===== src/rtl/regfile_wb_arbiter.sv =====
// regfile_wb_arbiter: round-robin ALU/load arbiter for the register file write port, with a registered write stage, one-entry write history and read-after-write stall
module regfile_wb_arbiter #(
  parameter int AW = 8,
  parameter int DW = 8,
  parameter int FW = 7,
  parameter int FLAG_REG = 3
) (
  input  logic          clk,
  input  logic          rst,
  input  logic          alu_valid,
  output logic          alu_ready,
  input  logic [AW-1:0] alu_addr,
  input  logic [DW-1:0] alu_data,
  input  logic [FW-1:0] alu_flags,
  input  logic          alu_flag_en,
  input  logic          ld_valid,
  output logic          ld_ready,
  input  logic [AW-1:0] ld_addr,
  input  logic [DW-1:0] ld_data,
  output logic          wr_en,
  output logic [AW-1:0] wr_addr,
  output logic [DW-1:0] wr_data,
  output logic [FW-1:0] wr_flags,
  input  logic          rd_req,
  input  logic [AW-1:0] rd_a1,
  input  logic [AW-1:0] rd_a2,
  output logic          rd_en,
  output logic          rd_stall
);
  localparam logic [4:0] FR = 5'(FLAG_REG);
  logic       r_rr_last;
  logic       r_flag_wr;
  logic       r_h_en;
  logic       r_h_flag;
  logic [4:0] r_h_addr;
  function automatic logic hit(input logic [4:0] a,
                               input logic s_en, input logic [4:0] s_addr, input logic s_flag,
                               input logic h_en, input logic [4:0] h_addr, input logic h_flag,
                               input logic a_rdy, input logic [4:0] a_addr, input logic a_fen,
                               input logic l_rdy, input logic [4:0] l_addr);
    return (s_en && s_addr == a) || (h_en && h_addr == a) ||
           ((s_flag || h_flag) && a == FR) ||
           (a_rdy && (a_addr == a || (a_fen && a == FR))) ||
           (l_rdy && l_addr == a);
  endfunction
  assign alu_ready = ~rst & alu_valid & (~ld_valid | r_rr_last);
  assign ld_ready  = ~rst & ld_valid & (~alu_valid | ~r_rr_last);
  assign rd_stall  = rd_req & (
    hit(rd_a1[4:0], wr_en, wr_addr[4:0], r_flag_wr, r_h_en, r_h_addr, r_h_flag,
        alu_ready, alu_addr[4:0], alu_flag_en, ld_ready, ld_addr[4:0]) |
    hit(rd_a2[4:0], wr_en, wr_addr[4:0], r_flag_wr, r_h_en, r_h_addr, r_h_flag,
        alu_ready, alu_addr[4:0], alu_flag_en, ld_ready, ld_addr[4:0]));
  assign rd_en = rd_req & ~rd_stall;
  always_ff @(posedge clk) begin
    if (rst) begin
      wr_en     <= 1'b0;
      wr_addr   <= '0;
      wr_data   <= '0;
      wr_flags  <= '0;
      r_flag_wr <= 1'b0;
      r_h_en    <= 1'b0;
      r_h_addr  <= '0;
      r_h_flag  <= 1'b0;
      r_rr_last <= 1'b1;
    end else begin
      wr_en     <= alu_ready | ld_ready;
      r_flag_wr <= alu_ready & alu_flag_en;
      r_h_en    <= wr_en;
      r_h_addr  <= wr_addr[4:0];
      r_h_flag  <= r_flag_wr;
      if (alu_ready) begin
        wr_addr   <= alu_addr;
        wr_data   <= alu_data;
        r_rr_last <= 1'b0;
        if (alu_flag_en) wr_flags <= alu_flags;
      end else if (ld_ready) begin
        wr_addr   <= ld_addr;
        wr_data   <= ld_data;
        r_rr_last <= 1'b1;
      end
    end
  end
endmodule


===== config.mk =====
export PLATFORM = asap7
export DESIGN_NAME = regfile_wb_arbiter
export DESIGN_NICKNAME = d
export VERILOG_FILES = /design/src/rtl/regfile_wb_arbiter.sv
export SDC_FILE = /design/constraint.sdc
export NUM_CORES = 1
export LEC_CHECK = 0
export BUFFER_PORTS_ARGS = -buffer_cell BUFx3_ASAP7_75t_R
export CAP_MARGIN = 20
export CORE_MARGIN = 2
export CORE_UTILIZATION = 54
export CORNER = BC
export DETAILED_ROUTE_END_ITERATION = 10
export HOLD_SLACK_MARGIN = 15.0
export PLACE_DENSITY = 0.95
export SETUP_SLACK_MARGIN = 30.0
export SYNTH_ARGS = -nofsm -noshare
export SYNTH_HDL_FRONTEND = slang
export SYNTH_SLANG_ARGS = --single-unit
export TNS_END_PERCENT = 5

===== constraint.sdc =====
# times in ps, capacitances in fF
create_clock -name clk -period 325 [get_ports clk]
set_input_delay 65 -clock clk [delete_from_list [all_inputs] [get_ports clk]]
set_output_delay 65 -clock clk [all_outputs]
set_load 3 [all_outputs]

Yosys cells after proc, flatten, opt, wreduce, memory -nomap -nowiden
Index checks and enable logic that the tools add are counted.
- register bits: 33
- input bits: 61
- equal/unequal tests: 10
- multiplexer cells: 6
- bitwise logic cells: 16
- reductions and logical operators: 25
- operators by type and width (kind ; number):
    equality test 5 bit ; 8
    2-to-1 mux 8 bit ; 4
    logical AND 1 bit ; 12
    logical OR 1 bit ; 11
    equality test 5 x 2 -> 1 bit, second input constant ; 2
    bitwise AND 1 bit ; 7
    inverter 1 bit ; 5
    OR 1 bit ; 4
    2-to-1 mux 1 bit ; 2
    AND reduction 2 bit ; 1
    nonzero test 2 bit ; 1

Longest topological paths before layout
Gate-level depths: netlist (run 1).
- word-level depth: 10
- depth in mapped cells: 8
- mapped depth without buffers: 5

Least setup slack after synthesis (run 1)
No wires, ideal clock.
- path type: input-to-output
- from: input port rst
- to: output port rd_en
- data arrival time: 183.4 ps
- slack: 76.6 ps
- stages: 6
- buffers on the path: 2
- path through: BUFx6f > OR4x1 > BUFx3 > AO32x1 > AND5x1 > AND2x2
- longest elaborated chain between the ends: 10
- elaborated cells on any way between the ends: 17
- those cells by class: 9 x bitwise; 8 x reduce/logical
- ends and longest elaborated chain (element ; line ; source):
    start: declaration ; 9 ; input logic rst,
    inverter 1 bit * ; 46, 47 ;
    bitwise AND 1 bit (2 in a row) ; 46 ; assign alu_ready = ~rst & alu_valid & (~ld_valid | r_rr_last);
    logical AND 1 bit ; 43 ; (a_rdy && (a_addr == a || (a_fen && a == FR))) ||
    logical OR 1 bit ; 42 ; ((s_flag || h_flag) && a == FR) ||
    logical OR 1 bit ; 43 ;
    OR 1 bit * ; 50 ; alu_ready, alu_addr[4:0], alu_flag_en, ld_ready, ld_addr[4:0]) |
    bitwise AND 1 bit * ; 48 ; assign rd_stall = rd_req & (
    inverter 1 bit * ; 53 ; assign rd_en = rd_req & ~rd_stall;
    bitwise AND 1 bit * ; 53 ;
    end: declaration ; 27 ; output logic rd_en,
Mark *: on every way between the ends. The rest lies on a longest branch, timed or not.

Worst setup path after layout (run 1)
- from: register wr_addr[1]
- to: output port rd_en
- longest elaborated chain between the ends: 10
- elaborated cells on any way between the ends: 16
- those cells by class: 2 x eq/ne; 4 x bitwise; 10 x reduce/logical
- ends and longest elaborated chain (element ; line ; source):
    start: declaration ; 21 ; output logic [AW-1:0] wr_addr,
    start signal: assignment ; 72 ; wr_addr <= alu_addr;
    start signal: assignment ; 77 ; wr_addr <= ld_addr;
    equality test 5 bit ; 41 ; return (s_en && s_addr == a) || (h_en && h_addr == a) ||
    logical AND 1 bit ; 41 ;
    logical OR 1 bit (2 in a row) ; 41 ;
    logical OR 1 bit ; 42 ;
    logical OR 1 bit ; 43 ;
    OR 1 bit * ; 50 ;
    bitwise AND 1 bit * ; 48 ;
    inverter 1 bit * ; 53 ;
    bitwise AND 1 bit * ; 53 ;
Marks and branches as above.

==> results of run 1 <==
==> metal layers <==
metal	part of all wire, %	global-route usage, %	vias to the layer above
M2	33	12.9	1066
M4	11	3.75	58
M5	9.6	4.02	0
M1	-	-	853
M7	0	0	-
M6	0	0	0
M3	47	13.9	146
==> report_power, final <==
group          internal (µW)  total, µW  switching, µW
clock network           56.1        110           53.9
logic                   77.4        126           49.1
registers                166        176           9.83
==> cells in the final DEF (no fill, tap or decap) <==
| cell type | synthesis | layout |
|---|---|---|
| AND5x1_ASAP7_75t_R | 3 | 3 |
| AO21x1_ASAP7_75t_R | 3 | 3 |
| BUFx3_ASAP7_75t_R | 1 | 86 |
| OA211x2_ASAP7_75t_R | 8 | 8 |
| INVx1_ASAP7_75t_R | 30 | 30 |
| OR2x2_ASAP7_75t_R | 9 | 9 |
| BUFx4f_ASAP7_75t_R | 0 | 2 |
| NOR2x1_ASAP7_75t_R | 19 | 19 |
| OA21x2_ASAP7_75t_R | 11 | 11 |
| AND3x2_ASAP7_75t_R | 1 | 1 |
| OR4x2_ASAP7_75t_R | 0 | 1 |
| NOR2x2_ASAP7_75t_R | 1 | 1 |
| AO222x2_ASAP7_75t_R | 5 | 5 |
| OR4x1_ASAP7_75t_R | 2 | 1 |
| AO32x1_ASAP7_75t_R | 1 | 1 |
| AO22x1_ASAP7_75t_R | 11 | 11 |
| AOI22x1_ASAP7_75t_R | 1 | 1 |
| AND2x2_ASAP7_75t_R | 2 | 2 |
| AND4x1_ASAP7_75t_R | 4 | 4 |
| OR5x1_ASAP7_75t_R | 5 | 5 |
| DFFHQNx1_ASAP7_75t_R | 33 | 33 |
| NAND2x1_ASAP7_75t_R | 3 | 3 |
| BUFx2_ASAP7_75t_R | 4 | 5 |
| BUFx12_ASAP7_75t_R | 0 | 1 |
| OAI21x1_ASAP7_75t_R | 1 | 1 |
| XNOR2x2_ASAP7_75t_R | 40 | 40 |
| INVx2_ASAP7_75t_R | 2 | 2 |
==> worst max-delay path, delay by kind of cell, from the launching register on <==
kind                   cells  cell delay (ps)
buffers and inverters      1               14
AO/OA/AOI/OAI              1               16
AND/OR/NAND/NOR            3               66
XOR/XNOR                   1               30
flip-flops                 1               54
==> stage by stage <==
step | std cells | utilization [%] | power (µW) | hold slack, ps
6_report | 341 | 74.0 | 412 | 38.7
5_1_grt | 341 | 74.0 | 423 | 40.0
4_1_cts | 339 | 73.7 | 412 | 38.9
3_5_place_dp | 331 | 72.0 | 308 | 38.5
3_3_place_gp | 331 | 72.0 | 306 | 36.7
2_1_floorplan | 204 | - | 265 | 35.0
==> repair_timing <==
action,in CTS,in global routing
setup endpoints to repair,1,1
gates resized for setup,1,0
setup buffers,0,2
pin swaps,0,1
==> logic make-up (layout without fill, tap and decap cells) <==
kind of cell              Yosys count  count (layout)
AOI/OAI and AO/OA                  41              41
xor gates and xnor gates           40              40
buffers and inverters              41             126
DFF                                33              33
and+or+nand+nor                    49              49
==> area by class of cell <==
type / count / area (µm²)
tap: 52 / 1.52
multi-input combinational: 130 / 16.1
timing repair buffer: 86 / 7.52
clock buffer: 8 / 0.831
inverter: 32 / 1.43
sequential: 33 / 9.62
fill: 247 / 13.0
==> path summary, 6_finish.rpt <==
| check | startpoint | endpoint | slack [ps] |
|---|---|---|---|
| max | wr_addr[1]$_SDFFE_PP0P_ | rd_en | 41 |
| min | r_flag_wr$_SDFF_PP0_ | r_h_flag$_SDFF_PP0_ | 39 |
| min reg2reg | r_flag_wr$_SDFF_PP0_ | r_h_flag$_SDFF_PP0_ | 39 |
| max reg2reg | r_rr_last$_SDFFE_PP1P_ | wr_addr[3]$_SDFFE_PP0P_ | 116 |
==> synth_stat cells, drive strengths merged, types with 2 or more instances <==
| cell type | count |
|---|---|
| OR5 | 5 |
| DFFHQN | 33 |
| XNOR2 | 40 |
| AND2 | 2 |
| INV | 32 |
| NOR2 | 20 |
| OR4 | 2 |
| OR2 | 9 |
| OA21 | 11 |
| NAND2 | 3 |
| AND4 | 4 |
| OA211 | 8 |
| AO21 | 3 |
| AND5 | 3 |
| AO22 | 11 |
| BUF | 9 |
| AO222 | 5 |
==> registers in the layout, summed over array words and instances (netlist names) <==
register,cells
wr_addr,8
wr_data,8
wr_flags,7
r_h_addr,5
r_flag_wr,1
r_h_en,1
r_h_flag,1
r_rr_last,1
wr_en,1
==> report_table.html, run 1 <==
<table>
<tr><th>Metric</th><th>Value</th></tr>
<tr><th colspan="2">Status</th></tr>
<tr><td>Result of the run</td><td>finished, final reports clean</td></tr>
<tr><th colspan="2">Synthesis</th></tr>
<tr><td>Post-synthesis share of cell area spent on full adders, half adders and majority gates</td><td>0%</td></tr>
<tr><td>Largest family of logic cells by synthesized area</td><td>XOR/XNOR gates</td></tr>
<tr><td>Fraction of registers with async set or reset after synthesis</td><td>0%</td></tr>
<tr><td>Number of synthesized register bits</td><td>33</td></tr>
<tr><td>Synthesized Nets</td><td>265</td></tr>
<tr><td>Post-Synthesis Cells</td><td>204</td></tr>
<tr><td>Top cell type's share of synthesized area</td><td>34.1%</td></tr>
<tr><td>Yosys top cell by area</td><td>DFFHQNx1_ASAP7_75t_R</td></tr>
<tr><td>Cell types with the largest area share after synthesis</td><td>DFFHQNx1_ASAP7_75t_R 34%, XNOR2x2_ASAP7_75t_R 23%, NOR2x1_ASAP7_75t_R 5.9%</td></tr>
<tr><td>Count of warnings emitted by yosys</td><td>1</td></tr>
<tr><td>Distinct cells, synth</td><td>26</td></tr>
<tr><td>Share of the synthesized netlist area taken by xor and xnor gates</td><td>22.7%</td></tr>
<tr><td>Primary FF master, synth</td><td>DFFHQNx1_ASAP7_75t_R</td></tr>
<tr><td>Average cell area after synthesis</td><td>0.138 µm²</td></tr>
<tr><td>Syn Std Cell Area</td><td>28.2 µm²</td></tr>
<tr><td>Compound-cell area share of the yosys netlist</td><td>17.8%</td></tr>
<tr><td>Sequential element share of the synthesized area</td><td>34.1%</td></tr>
<tr><td>Share of synthesized cell area in and, or, nand and nor gates</td><td>16.6%</td></tr>
<tr><th colspan="2">Place</th></tr>
<tr><td>Detailed-placement wirelength estimate</td><td>582 µm</td></tr>
<tr><td>Cell Area, Placed</td><td>36.0 µm²</td></tr>
<tr><td>Count of buffers from port buffering</td><td>82</td></tr>
<tr><td>Final weighted congestion of routability-driven global placement</td><td>0.515</td></tr>
<tr><td>Worst slack at placement</td><td>43.0 ps</td></tr>
<tr><th colspan="2">Layout</th></tr>
<tr><td>Area added between synthesis and finish</td><td>31.2%</td></tr>
<tr><td>Post-layout net count</td><td>349</td></tr>
<tr><td>Share of layout cells above drive strength 1</td><td>60.2%</td></tr>
<tr><td>Diodes inserted</td><td>0</td></tr>
<tr><td>Final design instance area without fill</td><td>37.0 µm²</td></tr>
<tr><th colspan="2">CTS</th></tr>
<tr><td>Clock tree from TritonCTS</td><td>done</td></tr>
<tr><td>Source-to-sink clock delay at the later pin of the worst-skew pair</td><td>37 ps</td></tr>
<tr><td>Clock-pin transition on the worst setup and hold timing paths</td><td>22 ps</td></tr>
<tr><td>Number of clock sinks seen by CTS</td><td>33</td></tr>
<tr><td>TritonCTS Buffers</td><td>5</td></tr>
<tr><td>Clock H-tree levels</td><td>2</td></tr>
<tr><td>Cell at the root of the clock tree</td><td>BUFx2_ASAP7_75t_R</td></tr>
<tr><td>Maximum buffer depth of the clock tree</td><td>2</td></tr>
<tr><td>CTS Hold Bufs</td><td>0</td></tr>
<tr><th colspan="2">Drt</th></tr>
<tr><td>M2 WL</td><td>236 µm</td></tr>
<tr><td>Wire per inst</td><td>2.11 µm</td></tr>
<tr><td>M3 WL post-DR</td><td>336 µm</td></tr>
<tr><td>DR pass1 iterations</td><td>3</td></tr>
<tr><td>Count of nets left with antenna violations after detail routing</td><td>0</td></tr>
<tr><td>Remaining DRCs</td><td>0</td></tr>
<tr><td>Wire length on M4</td><td>77 µm</td></tr>
<tr><td>Total number of vias</td><td>2123</td></tr>
<tr><td>Detailed Route Iter0 Violations</td><td>15</td></tr>
<tr><td>Final routed wirelength across all metal layers</td><td>719 µm</td></tr>
<tr><td>Ratio of routed vias to standard cells</td><td>6.23</td></tr>
<tr><th colspan="2">Global routing</th></tr>
<tr><td>Vias in the first global route</td><td>2115</td></tr>
<tr><td>Residual overflow from global routing</td><td>0</td></tr>
<tr><td>Overall global routing resource usage</td><td>7.04%</td></tr>
<tr><td>Global-route wire length before repair</td><td>1.11 mm</td></tr>
<tr><td>Largest net degree at the start of global routing</td><td>19</td></tr>
<tr><th colspan="2">STA</th></tr>
<tr><td>Post-route minimum period</td><td>284 ps</td></tr>
<tr><td>Setup clock skew after layout</td><td>2.16 ps</td></tr>
<tr><td>Unrepaired setup endpoints after global routing</td><td>false</td></tr>
<tr><td>Fin crit share</td><td>87.3%</td></tr>
<tr><td>Setup total negative slack</td><td>0 ps</td></tr>
<tr><td>Crit path setup slack, layout</td><td>41.2 ps</td></tr>
<tr><td>Total count of hold-check failures in the final report</td><td>0</td></tr>
<tr><td>Headroom to the max-slew limit</td><td>82.5%</td></tr>
<tr><td>Max Clock Freq</td><td>3520 MHz</td></tr>
<tr><td>Worst-margin pin slew</td><td>56.0 ps</td></tr>
<tr><td>Number of pins with negative max-slew slack in the final report</td><td>0</td></tr>
<tr><td>Final setup violation count</td><td>0</td></tr>
<tr><th colspan="2">Die</th></tr>
<tr><td># IOs</td><td>89</td></tr>
<tr><td>Number of rows in the core area</td><td>26</td></tr>
<tr><td>Initial standard-cell utilization of the core</td><td>56.4%</td></tr>
<tr><td>Die extent in x</td><td>11.2 µm</td></tr>
<tr><td>DIE AREA</td><td>126 µm²</td></tr>
<tr><td>Std-Cell Core Area</td><td>50.0 µm²</td></tr>
<tr><td>Floorplan die height</td><td>11.2 µm</td></tr>
<tr><th colspan="2">Worst setup path</th></tr>
<tr><td>Stage delay of the slowest cell on the critical path</td><td>54 ps</td></tr>
<tr><td>Cells traversed along the worst timing path</td><td>XNOR2x2, OR5x1, AO21x1, AND5x1, AND2x2, BUFx3</td></tr>
<tr><td>Arrival time of the worst setup path</td><td>219 ps</td></tr>
<tr><td>Crit Path Max Fanout</td><td>4</td></tr>
<tr><td>Crit path capture type</td><td>primary output</td></tr>
<tr><td>Count of cells along the worst register-to-register path</td><td>5</td></tr>
<tr><td>Crit path launch type</td><td>flop</td></tr>
<tr><td>Library cell contributing the largest single delay on the critical path</td><td>DFFHQNx1_ASAP7_75t_R</td></tr>
<tr><td>Type of the worst setup path</td><td>reg -&gt; out</td></tr>
<tr><td>Endpoint required time on the critical path</td><td>260 ps</td></tr>
<tr><th colspan="2">Power</th></tr>
<tr><td>Lkg Pwr</td><td>0.0252 µW</td></tr>
<tr><td>Largest vdd supply drop</td><td>0.00261 V</td></tr>
<tr><td>Cell area power density</td><td>11100 nW/µm²</td></tr>
<tr><th colspan="2">Flow run</th></tr>
<tr><td>Max-capacitance violation count</td><td>0</td></tr>
<tr><th colspan="2">Hold path</th></tr>
<tr><td>Worst hold path depth</td><td>1</td></tr>
<tr><td>Hold/Removal Path Class</td><td>reg -&gt; reg</td></tr>
</table>
Note: power is estimated with default switching activity, not from simulation.
==> inputs of run 2 (changes only) <==
- CORE_UTILIZATION: 54 -> 45
- PLACE_DENSITY: 0.95 -> 0.88
- clock period: 325 -> 250 ps (I/O delays scaled with it)
==> report_table.html, run 2 (synthesized netlist as in run 1, its figures left out) <==
<table>
<tr><th>Metric</th><th>Value</th></tr>
<tr><th colspan="2">Drt</th></tr>
<tr><td>M2 WL</td><td>253 µm</td></tr>
<tr><td>M3 WL post-DR</td><td>340 µm</td></tr>
<tr><td>Wire length on M4</td><td>80 µm</td></tr>
<tr><td>Final routed wirelength across all metal layers</td><td>735 µm</td></tr>
<tr><td>DR pass1 iterations</td><td>4</td></tr>
<tr><td>Wire per inst</td><td>2.08 µm</td></tr>
<tr><td>Ratio of routed vias to standard cells</td><td>6.31</td></tr>
<tr><td>Remaining DRCs</td><td>0</td></tr>
<tr><td>Detailed Route Iter0 Violations</td><td>40</td></tr>
<tr><td>Count of nets left with antenna violations after detail routing</td><td>0</td></tr>
<tr><td>Total number of vias</td><td>2228</td></tr>
<tr><th colspan="2">Die</th></tr>
<tr><td>DIE AREA</td><td>142 µm²</td></tr>
<tr><td>Number of rows in the core area</td><td>28</td></tr>
<tr><td>Std-Cell Core Area</td><td>59.2 µm²</td></tr>
<tr><td>Initial standard-cell utilization of the core</td><td>47.7%</td></tr>
<tr><td>Die extent in x</td><td>11.9 µm</td></tr>
<tr><td>Floorplan die height</td><td>11.9 µm</td></tr>
<tr><td># IOs</td><td>89</td></tr>
<tr><th colspan="2">Layout</th></tr>
<tr><td>Post-layout net count</td><td>357</td></tr>
<tr><td>Fillers</td><td>317</td></tr>
<tr><td>Largest regs</td><td>wr_addr (8), wr_data (8), wr_flags (7)</td></tr>
<tr><td>Highest-count cells in the layout ignoring fill and taps</td><td>92 x BUFx3_ASAP7_75t_R, 40 x XNOR2x2_ASAP7_75t_R, 30 x INVx1_ASAP7_75t_R, 30 x DFFHQNx1_ASAP7_75t_R, 19 x NOR2x1_ASAP7_75t_R</td></tr>
<tr><td>Area added between synthesis and finish</td><td>34.3%</td></tr>
<tr><td>Share of layout cells above drive strength 1</td><td>62.0%</td></tr>
<tr><td>Final design instance area without fill</td><td>37.9 µm²</td></tr>
<tr><td>Most frequent standard cell in the layout excluding fill and tap cells</td><td>BUFx3_ASAP7_75t_R</td></tr>
<tr><td>Diodes inserted</td><td>0</td></tr>
<tr><th colspan="2">Worst setup path</th></tr>
<tr><td>Crit path capture type</td><td>primary output</td></tr>
<tr><td>Endpoint required time on the critical path</td><td>200 ps</td></tr>
<tr><td>Crit path launch type</td><td>flop</td></tr>
<tr><td>Crit Path Max Fanout</td><td>3</td></tr>
<tr><td>Arrival time of the worst setup path</td><td>211 ps</td></tr>
<tr><td>Type of the worst setup path</td><td>reg -&gt; out</td></tr>
<tr><th colspan="2">STA</th></tr>
<tr><td>Unrepaired setup endpoints after global routing</td><td>true</td></tr>
<tr><td>Fin crit share</td><td>104%</td></tr>
<tr><td>Worst-margin pin slew</td><td>58.2 ps</td></tr>
<tr><td>Final setup violation count</td><td>2</td></tr>
<tr><td>Post-route minimum period</td><td>261 ps</td></tr>
<tr><td>Max Clock Freq</td><td>3830 MHz</td></tr>
<tr><td>Total count of hold-check failures in the final report</td><td>0</td></tr>
<tr><td>Setup total negative slack</td><td>-17.2 ps</td></tr>
<tr><td>Headroom to the max-slew limit</td><td>81.8%</td></tr>
<tr><td>Smallest hold slack</td><td>20.2 ps</td></tr>
<tr><td>Number of pins with negative max-slew slack in the final report</td><td>0</td></tr>
<tr><td>Setup clock skew after layout</td><td>3.18 ps</td></tr>
<tr><td>Crit path setup slack, layout</td><td>-11.2 ps</td></tr>
<tr><th colspan="2">Power</th></tr>
<tr><td>Net switching power</td><td>153 µW</td></tr>
<tr><td>Relative contribution of sequential cells to total power</td><td>42.7%</td></tr>
<tr><td>Switching portion of total power</td><td>28.6%</td></tr>
<tr><td>Clock power share</td><td>24.7%</td></tr>
<tr><td>Internal cell power</td><td>382 µW</td></tr>
<tr><td>Largest vdd supply drop</td><td>0.00391 V</td></tr>
<tr><td>Cell area power density</td><td>14100 nW/µm²</td></tr>
<tr><td>Lkg Pwr</td><td>0.0260 µW</td></tr>
<tr><td>Combinational power share</td><td>32.6%</td></tr>
<tr><th colspan="2">CTS</th></tr>
<tr><td>Source-to-sink clock delay at the later pin of the worst-skew pair</td><td>38 ps</td></tr>
<tr><td>Clock tree from TritonCTS</td><td>done</td></tr>
<tr><td>Number of clock sinks seen by CTS</td><td>33</td></tr>
<tr><td>Maximum buffer depth of the clock tree</td><td>2</td></tr>
<tr><td>Cell at the root of the clock tree</td><td>BUFx2_ASAP7_75t_R</td></tr>
<tr><td>Clock-pin transition on the worst setup and hold timing paths</td><td>25 ps</td></tr>
<tr><td>CTS Hold Bufs</td><td>0</td></tr>
<tr><td>Clock H-tree levels</td><td>2</td></tr>
<tr><td>TritonCTS Buffers</td><td>5</td></tr>
<tr><th colspan="2">Global routing</th></tr>
<tr><td>Vias in the first global route</td><td>2114</td></tr>
<tr><td>Overall global routing resource usage</td><td>6.11%</td></tr>
<tr><td>Global-route wire length before repair</td><td>1.09 mm</td></tr>
<tr><td>Residual overflow from global routing</td><td>0</td></tr>
<tr><td>Largest net degree at the start of global routing</td><td>19</td></tr>
<tr><th colspan="2">Place</th></tr>
<tr><td>Cell Area, Placed</td><td>36.4 µm²</td></tr>
<tr><td>Count of buffers from port buffering</td><td>82</td></tr>
<tr><td>Final weighted congestion of routability-driven global placement</td><td>0.516</td></tr>
<tr><td>Detailed-placement wirelength estimate</td><td>588 µm</td></tr>
<tr><td>Worst slack at placement</td><td>12.4 ps</td></tr>
<tr><th colspan="2">Status</th></tr>
<tr><td>Violated checks</td><td>setup timing</td></tr>
<tr><td>Result of the run</td><td>finished with violations</td></tr>
<tr><th colspan="2">Hold path</th></tr>
<tr><td>Hold/Removal Path Class</td><td>in -&gt; reg</td></tr>
<tr><th colspan="2">Flow run</th></tr>
<tr><td>Max-capacitance violation count</td><td>0</td></tr>
</table>
[run 2: power groups by stage]
stage | Combinational [µW] | Sequential [µW] | Clock [µW]
2_1_floorplan | 110 | 235 | 0
3_3_place_gp | 163 | 236 | 0
3_5_place_dp | 165 | 236 | 0
4_1_cts | 172 | 228 | 133
5_1_grt | 180 | 230 | 138
6_report | 174 | 229 | 132
[run 2: timing repair]
item                       4_1_cts  5_1_grt
setup buffers                    5        2
setup endpoints to repair        3        3
gates resized for setup          5        1
pin swaps                        8        6
cloned                           0        0
[run 2: final cells by class]
type                    instances  area [µm²]  share of cell area (%)
well taps                      56        1.63                    4.31
inverters                      32        1.43                    3.77
clock buffers                   6       0.598                    1.58
repair buffers                 94        8.34                    22.0
flip-flops and latches         33        9.67                    25.5
multi-input cells             130        16.1                    42.5
clock inverters                 2       0.146                   0.384
[run 2: critical path: stages (launching register included)]
cell and delay, ps:
DFFHQNx1_ASAP7_75t_R 49, XNOR2x2_ASAP7_75t_R 28, OR5x1_ASAP7_75t_R 31, AO21x1_ASAP7_75t_R 16, AND5x1_ASAP7_75t_R 18, AND2x2_ASAP7_75t_R 17
BUFx6f_ASAP7_75t_R 12
[run 2: worst paths after layout]
kind / startpoint / to / slack [ps] / cells after the start
worst max-delay path: wr_addr[1]$_SDFFE_PP0P_ / rd_en / -11 / 6
worst min-delay path: rst / r_h_addr[1]$_SDFF_PP0_ / 20 / 2
worst max register to register: r_rr_last$_SDFFE_PP1P_ / wr_addr[1]$_SDFFE_PP0P_ / 53 / 5
worst min register to register: r_flag_wr$_SDFF_PP0_ / r_h_flag$_SDFF_PP0_ / 34 / 1
[run 2: routing by layer]
layer	track usage (%)	vias up	share of wire (%)
M7	0	-	0
M6	0	0	0
M5	2.80	0	8.2
M4	3.05	49	11
M3	12.1	157	46
M2	11.9	1153	34
M1	-	869	-
[run 2: through the flow]
step | utilization [%] | power [µW] | std cells
2_1_floorplan | - | 345 | 204
3_3_place_gp | 61.5 | 399 | 338
4_1_cts | 63.7 | 534 | 351
6_report | 64.1 | 535 | 353
5_1_grt | 64.1 | 547 | 353
3_5_place_dp | 61.5 | 401 | 338
==> inputs of run 3 (changes only) <==
- CELL_PAD_IN_SITES_DETAIL_PLACEMENT: not set -> 1
- CELL_PAD_IN_SITES_GLOBAL_PLACEMENT: not set -> 2
- CORE_UTILIZATION: 45 -> 28
- GPL_ROUTABILITY_DRIVEN: not set -> 0
- PLACE_DENSITY: 0.88 -> 0.89
==> report_table.html, run 3 (synthesized netlist as in run 1, its figures left out) <==
<table>
<tr><th>Metric</th><th>Value</th></tr>
<tr><th colspan="2">Worst setup path</th></tr>
<tr><td>Arrival time of the worst setup path</td><td>210 ps</td></tr>
<tr><td>Type of the worst setup path</td><td>reg -&gt; out</td></tr>
<tr><td>Library cell contributing the largest single delay on the critical path</td><td>DFFHQNx2_ASAP7_75t_R</td></tr>
<tr><td>Cells traversed along the worst timing path</td><td>XNOR2x2, OR5x1, AO21x1, AND5x1, AND2x2, BUFx6f</td></tr>
<tr><td>Crit Path Max Fanout</td><td>3</td></tr>
<tr><td>Endpoint required time on the critical path</td><td>200 ps</td></tr>
<tr><td>Crit path capture type</td><td>primary output</td></tr>
<tr><td>Stage delay of the slowest cell on the critical path</td><td>49 ps</td></tr>
<tr><td>FF-to-FF Start</td><td>r_rr_last$_SDFFE_PP1P_</td></tr>
<tr><td>Reg-to-reg critical path endpoint</td><td>wr_addr[0]$_SDFFE_PP0P_</td></tr>
<tr><td>Worst reg2reg setup slack</td><td>51 ps</td></tr>
<tr><td>Count of cells along the worst register-to-register path</td><td>6</td></tr>
<tr><td>Crit path launch type</td><td>flop</td></tr>
<tr><th colspan="2">Layout</th></tr>
<tr><td>Area added between synthesis and finish</td><td>37.7%</td></tr>
<tr><td>Sequential cell area</td><td>9.68 µm²</td></tr>
<tr><td>Fillers</td><td>582</td></tr>
<tr><td>Final design instance area without fill</td><td>38.9 µm²</td></tr>
<tr><td>Most frequent standard cell in the layout excluding fill and tap cells</td><td>BUFx3_ASAP7_75t_R</td></tr>
<tr><td>Diodes inserted</td><td>0</td></tr>
<tr><td>Share of layout cells above drive strength 1</td><td>62.5%</td></tr>
<tr><td>Post-layout net count</td><td>356</td></tr>
<tr><td>Total area of multi-input combinational cells</td><td>16.3 µm²</td></tr>
<tr><td>Highest-count cells in the layout ignoring fill and taps</td><td>88 x BUFx3_ASAP7_75t_R, 40 x XNOR2x2_ASAP7_75t_R, 30 x INVx1_ASAP7_75t_R</td></tr>
<tr><td>Largest regs</td><td>wr_addr (8), wr_data (8), wr_flags (7)</td></tr>
<tr><th colspan="2">Die</th></tr>
<tr><td>Initial standard-cell utilization of the core</td><td>29.1%</td></tr>
<tr><td>Floorplan die height</td><td>14.0 µm</td></tr>
<tr><td>Die extent in x</td><td>14.0 µm</td></tr>
<tr><td>Number of rows in the core area</td><td>36</td></tr>
<tr><td>Std-Cell Core Area</td><td>97.1 µm²</td></tr>
<tr><td>DIE AREA</td><td>197 µm²</td></tr>
<tr><td># IOs</td><td>89</td></tr>
<tr><th colspan="2">STA</th></tr>
<tr><td>Setup clock skew after layout</td><td>2.21 ps</td></tr>
<tr><td>Crit path setup slack, layout</td><td>-10.4 ps</td></tr>
<tr><td>Number of pins with negative max-slew slack in the final report</td><td>0</td></tr>
<tr><td>Fin crit share</td><td>104%</td></tr>
<tr><td>Unrepaired setup endpoints after global routing</td><td>true</td></tr>
<tr><td>Smallest hold slack</td><td>21.1 ps</td></tr>
<tr><td>Worst-margin pin slew</td><td>58.9 ps</td></tr>
<tr><td>Post-route minimum period</td><td>260 ps</td></tr>
<tr><td>Final setup violation count</td><td>2</td></tr>
<tr><td>Headroom to the max-slew limit</td><td>81.6%</td></tr>
<tr><td>Max Clock Freq</td><td>3840 MHz</td></tr>
<tr><td>Total count of hold-check failures in the final report</td><td>0</td></tr>
<tr><th colspan="2">Status</th></tr>
<tr><td>Violated checks</td><td>setup timing</td></tr>
<tr><td>Result of the run</td><td>finished with violations</td></tr>
<tr><th colspan="2">Place</th></tr>
<tr><td>Detailed-placement wirelength estimate</td><td>660 µm</td></tr>
<tr><td>Cell Area, Placed</td><td>36.9 µm²</td></tr>
<tr><td>Count of buffers from port buffering</td><td>82</td></tr>
<tr><th colspan="2">Hold path</th></tr>
<tr><td>Worst hold path depth</td><td>2</td></tr>
<tr><td>Launch point of the worst hold path</td><td>rst</td></tr>
<tr><td>Hold/Removal Path Class</td><td>in -&gt; reg</td></tr>
<tr><td>Destination of the worst hold path</td><td>r_h_addr[0]$_SDFF_PP0_</td></tr>
<tr><th colspan="2">Power</th></tr>
<tr><td>Internal cell power</td><td>410 µW</td></tr>
<tr><td>Net switching power</td><td>149 µW</td></tr>
<tr><td>Lkg Pwr</td><td>0.0265 µW</td></tr>
<tr><td>Largest vdd supply drop</td><td>0.00289 V</td></tr>
<tr><td>Combinational power share</td><td>31.4%</td></tr>
<tr><td>Switching portion of total power</td><td>26.6%</td></tr>
<tr><td>Cell area power density</td><td>14400 nW/µm²</td></tr>
<tr><td>Relative contribution of sequential cells to total power</td><td>40.8%</td></tr>
<tr><td>Clock power share</td><td>27.8%</td></tr>
<tr><th colspan="2">CTS</th></tr>
<tr><td>CTS Hold Bufs</td><td>0</td></tr>
<tr><td>Clock tree from TritonCTS</td><td>done</td></tr>
<tr><td>TritonCTS Buffers</td><td>5</td></tr>
<tr><td>Number of clock sinks seen by CTS</td><td>33</td></tr>
<tr><td>Clock H-tree levels</td><td>2</td></tr>
<tr><td>Cell at the root of the clock tree</td><td>BUFx2_ASAP7_75t_R</td></tr>
<tr><td>Source-to-sink clock delay at the later pin of the worst-skew pair</td><td>37 ps</td></tr>
<tr><td>Clock-pin transition on the worst setup and hold timing paths</td><td>24 ps</td></tr>
<tr><td>Maximum buffer depth of the clock tree</td><td>2</td></tr>
<tr><th colspan="2">Global routing</th></tr>
<tr><td>M2 usage in global routing</td><td>10.0%</td></tr>
<tr><td>Overall global routing resource usage</td><td>4.90%</td></tr>
<tr><td>Largest net degree at the start of global routing</td><td>19</td></tr>
<tr><td>M3 track demand over resource</td><td>8.81%</td></tr>
<tr><td>Highest-utilization routing layer at the global route stage</td><td>M2</td></tr>
<tr><td>Global-route wire length before repair</td><td>1.20 mm</td></tr>
<tr><td>Vias in the first global route</td><td>2242</td></tr>
<tr><td>Grt M4 use</td><td>2.36%</td></tr>
<tr><td>Residual overflow from global routing</td><td>0</td></tr>
<tr><th colspan="2">Drt</th></tr>
<tr><td>Final routed wirelength across all metal layers</td><td>811 µm</td></tr>
<tr><td>Remaining DRCs</td><td>0</td></tr>
<tr><td>Detailed Route Iter0 Violations</td><td>15</td></tr>
<tr><td>Total number of vias</td><td>2169</td></tr>
<tr><td>DR pass1 iterations</td><td>4</td></tr>
<tr><td>Ratio of routed vias to standard cells</td><td>5.89</td></tr>
<tr><td>Wire per inst</td><td>2.20 µm</td></tr>
<tr><td>Count of nets left with antenna violations after detail routing</td><td>0</td></tr>
<tr><th colspan="2">Flow run</th></tr>
<tr><td>Max-capacitance violation count</td><td>0</td></tr>
</table>
==> run 3: cell count changes in the layout (fill, tap and decap cells not counted), sizes merged <==
cell / delta
BUF: +1
INV: -2
==> run 3: metal layers <==
layer / wire length, µm / part of all wire, % / up-vias
M1: - / - / 867
M2: 305 / 38 / 1134
M3: 346 / 43 / 121
M4: 80 / 9.9 / 47
M5: 80 / 9.9 / 0
M6: 0 / 0 / 0
M7: 0 / 0 / -
==> run 3: how the worst max path moves through the flow <==
stage                     endpoint  cells after the start               startpoint
after CTS                    rd_en                      6  wr_addr[1]$_SDFFE_PP0P_
after detailed placement     rd_en                      7                 rd_a1[1]
after floorplan              rd_en                      6                      rst
final                        rd_en                      6  wr_addr[0]$_SDFFE_PP0P_
after global routing         rd_en                      6  wr_addr[0]$_SDFFE_PP0P_
after global placement       rd_en                      7                 rd_a2[1]
==> run 3: critical path, delay by kind of cell, from the launching register on <==
kind | cells | cell delay, ps
AO/OA/AOI/OAI | 1 | 17
XOR/XNOR | 1 | 27
buffers and inverters | 1 | 13
flip-flops | 1 | 49
AND/OR/NAND/NOR | 3 | 66
==> run 3: power by group through the flow <==
stage	logic [µW]	clock network [µW]	registers [µW]
after global placement	165	0	236
final	176	156	228
after CTS	173	159	228
after global routing	183	164	229
after floorplan	110	0	235
after detailed placement	166	0	236
==> run 3: cell type report <==
cell class                 instances  area share [%]
timing repair buffer              93            21.9
sequential                        33            24.9
clock buffer                       8            2.32
multi-input combinational        130            41.8
inverter                          32            3.67
tap                               72            5.40
==> run 3: through the flow <==
stage / power [µW] / setup TNS (ps) / utilization (%) / std cells / setup slack, ps
after floorplan: 345 / 0 / - / 204 / 31.6
after CTS: 560 / -21.0 / 39.4 / 366 / -13.7
final: 560 / -15.4 / 40.1 / 368 / -10.4
after detailed placement: 403 / 0 / 38.0 / 354 / 10.8
after global placement: 401 / 0 / 38.0 / 354 / 10.5
after global routing: 576 / -29.4 / 40.1 / 368 / -17.1
==> run 3: what timing repair did <==
| action | CTS | global route |
|---|---|---|
| endpoints found under the setup margin | 3 | 3 |
| setup buffers | 4 | 2 |
| cloned | 0 | 0 |
| pin swaps | 7 | 5 |
| resized for setup | 6 | 9 |
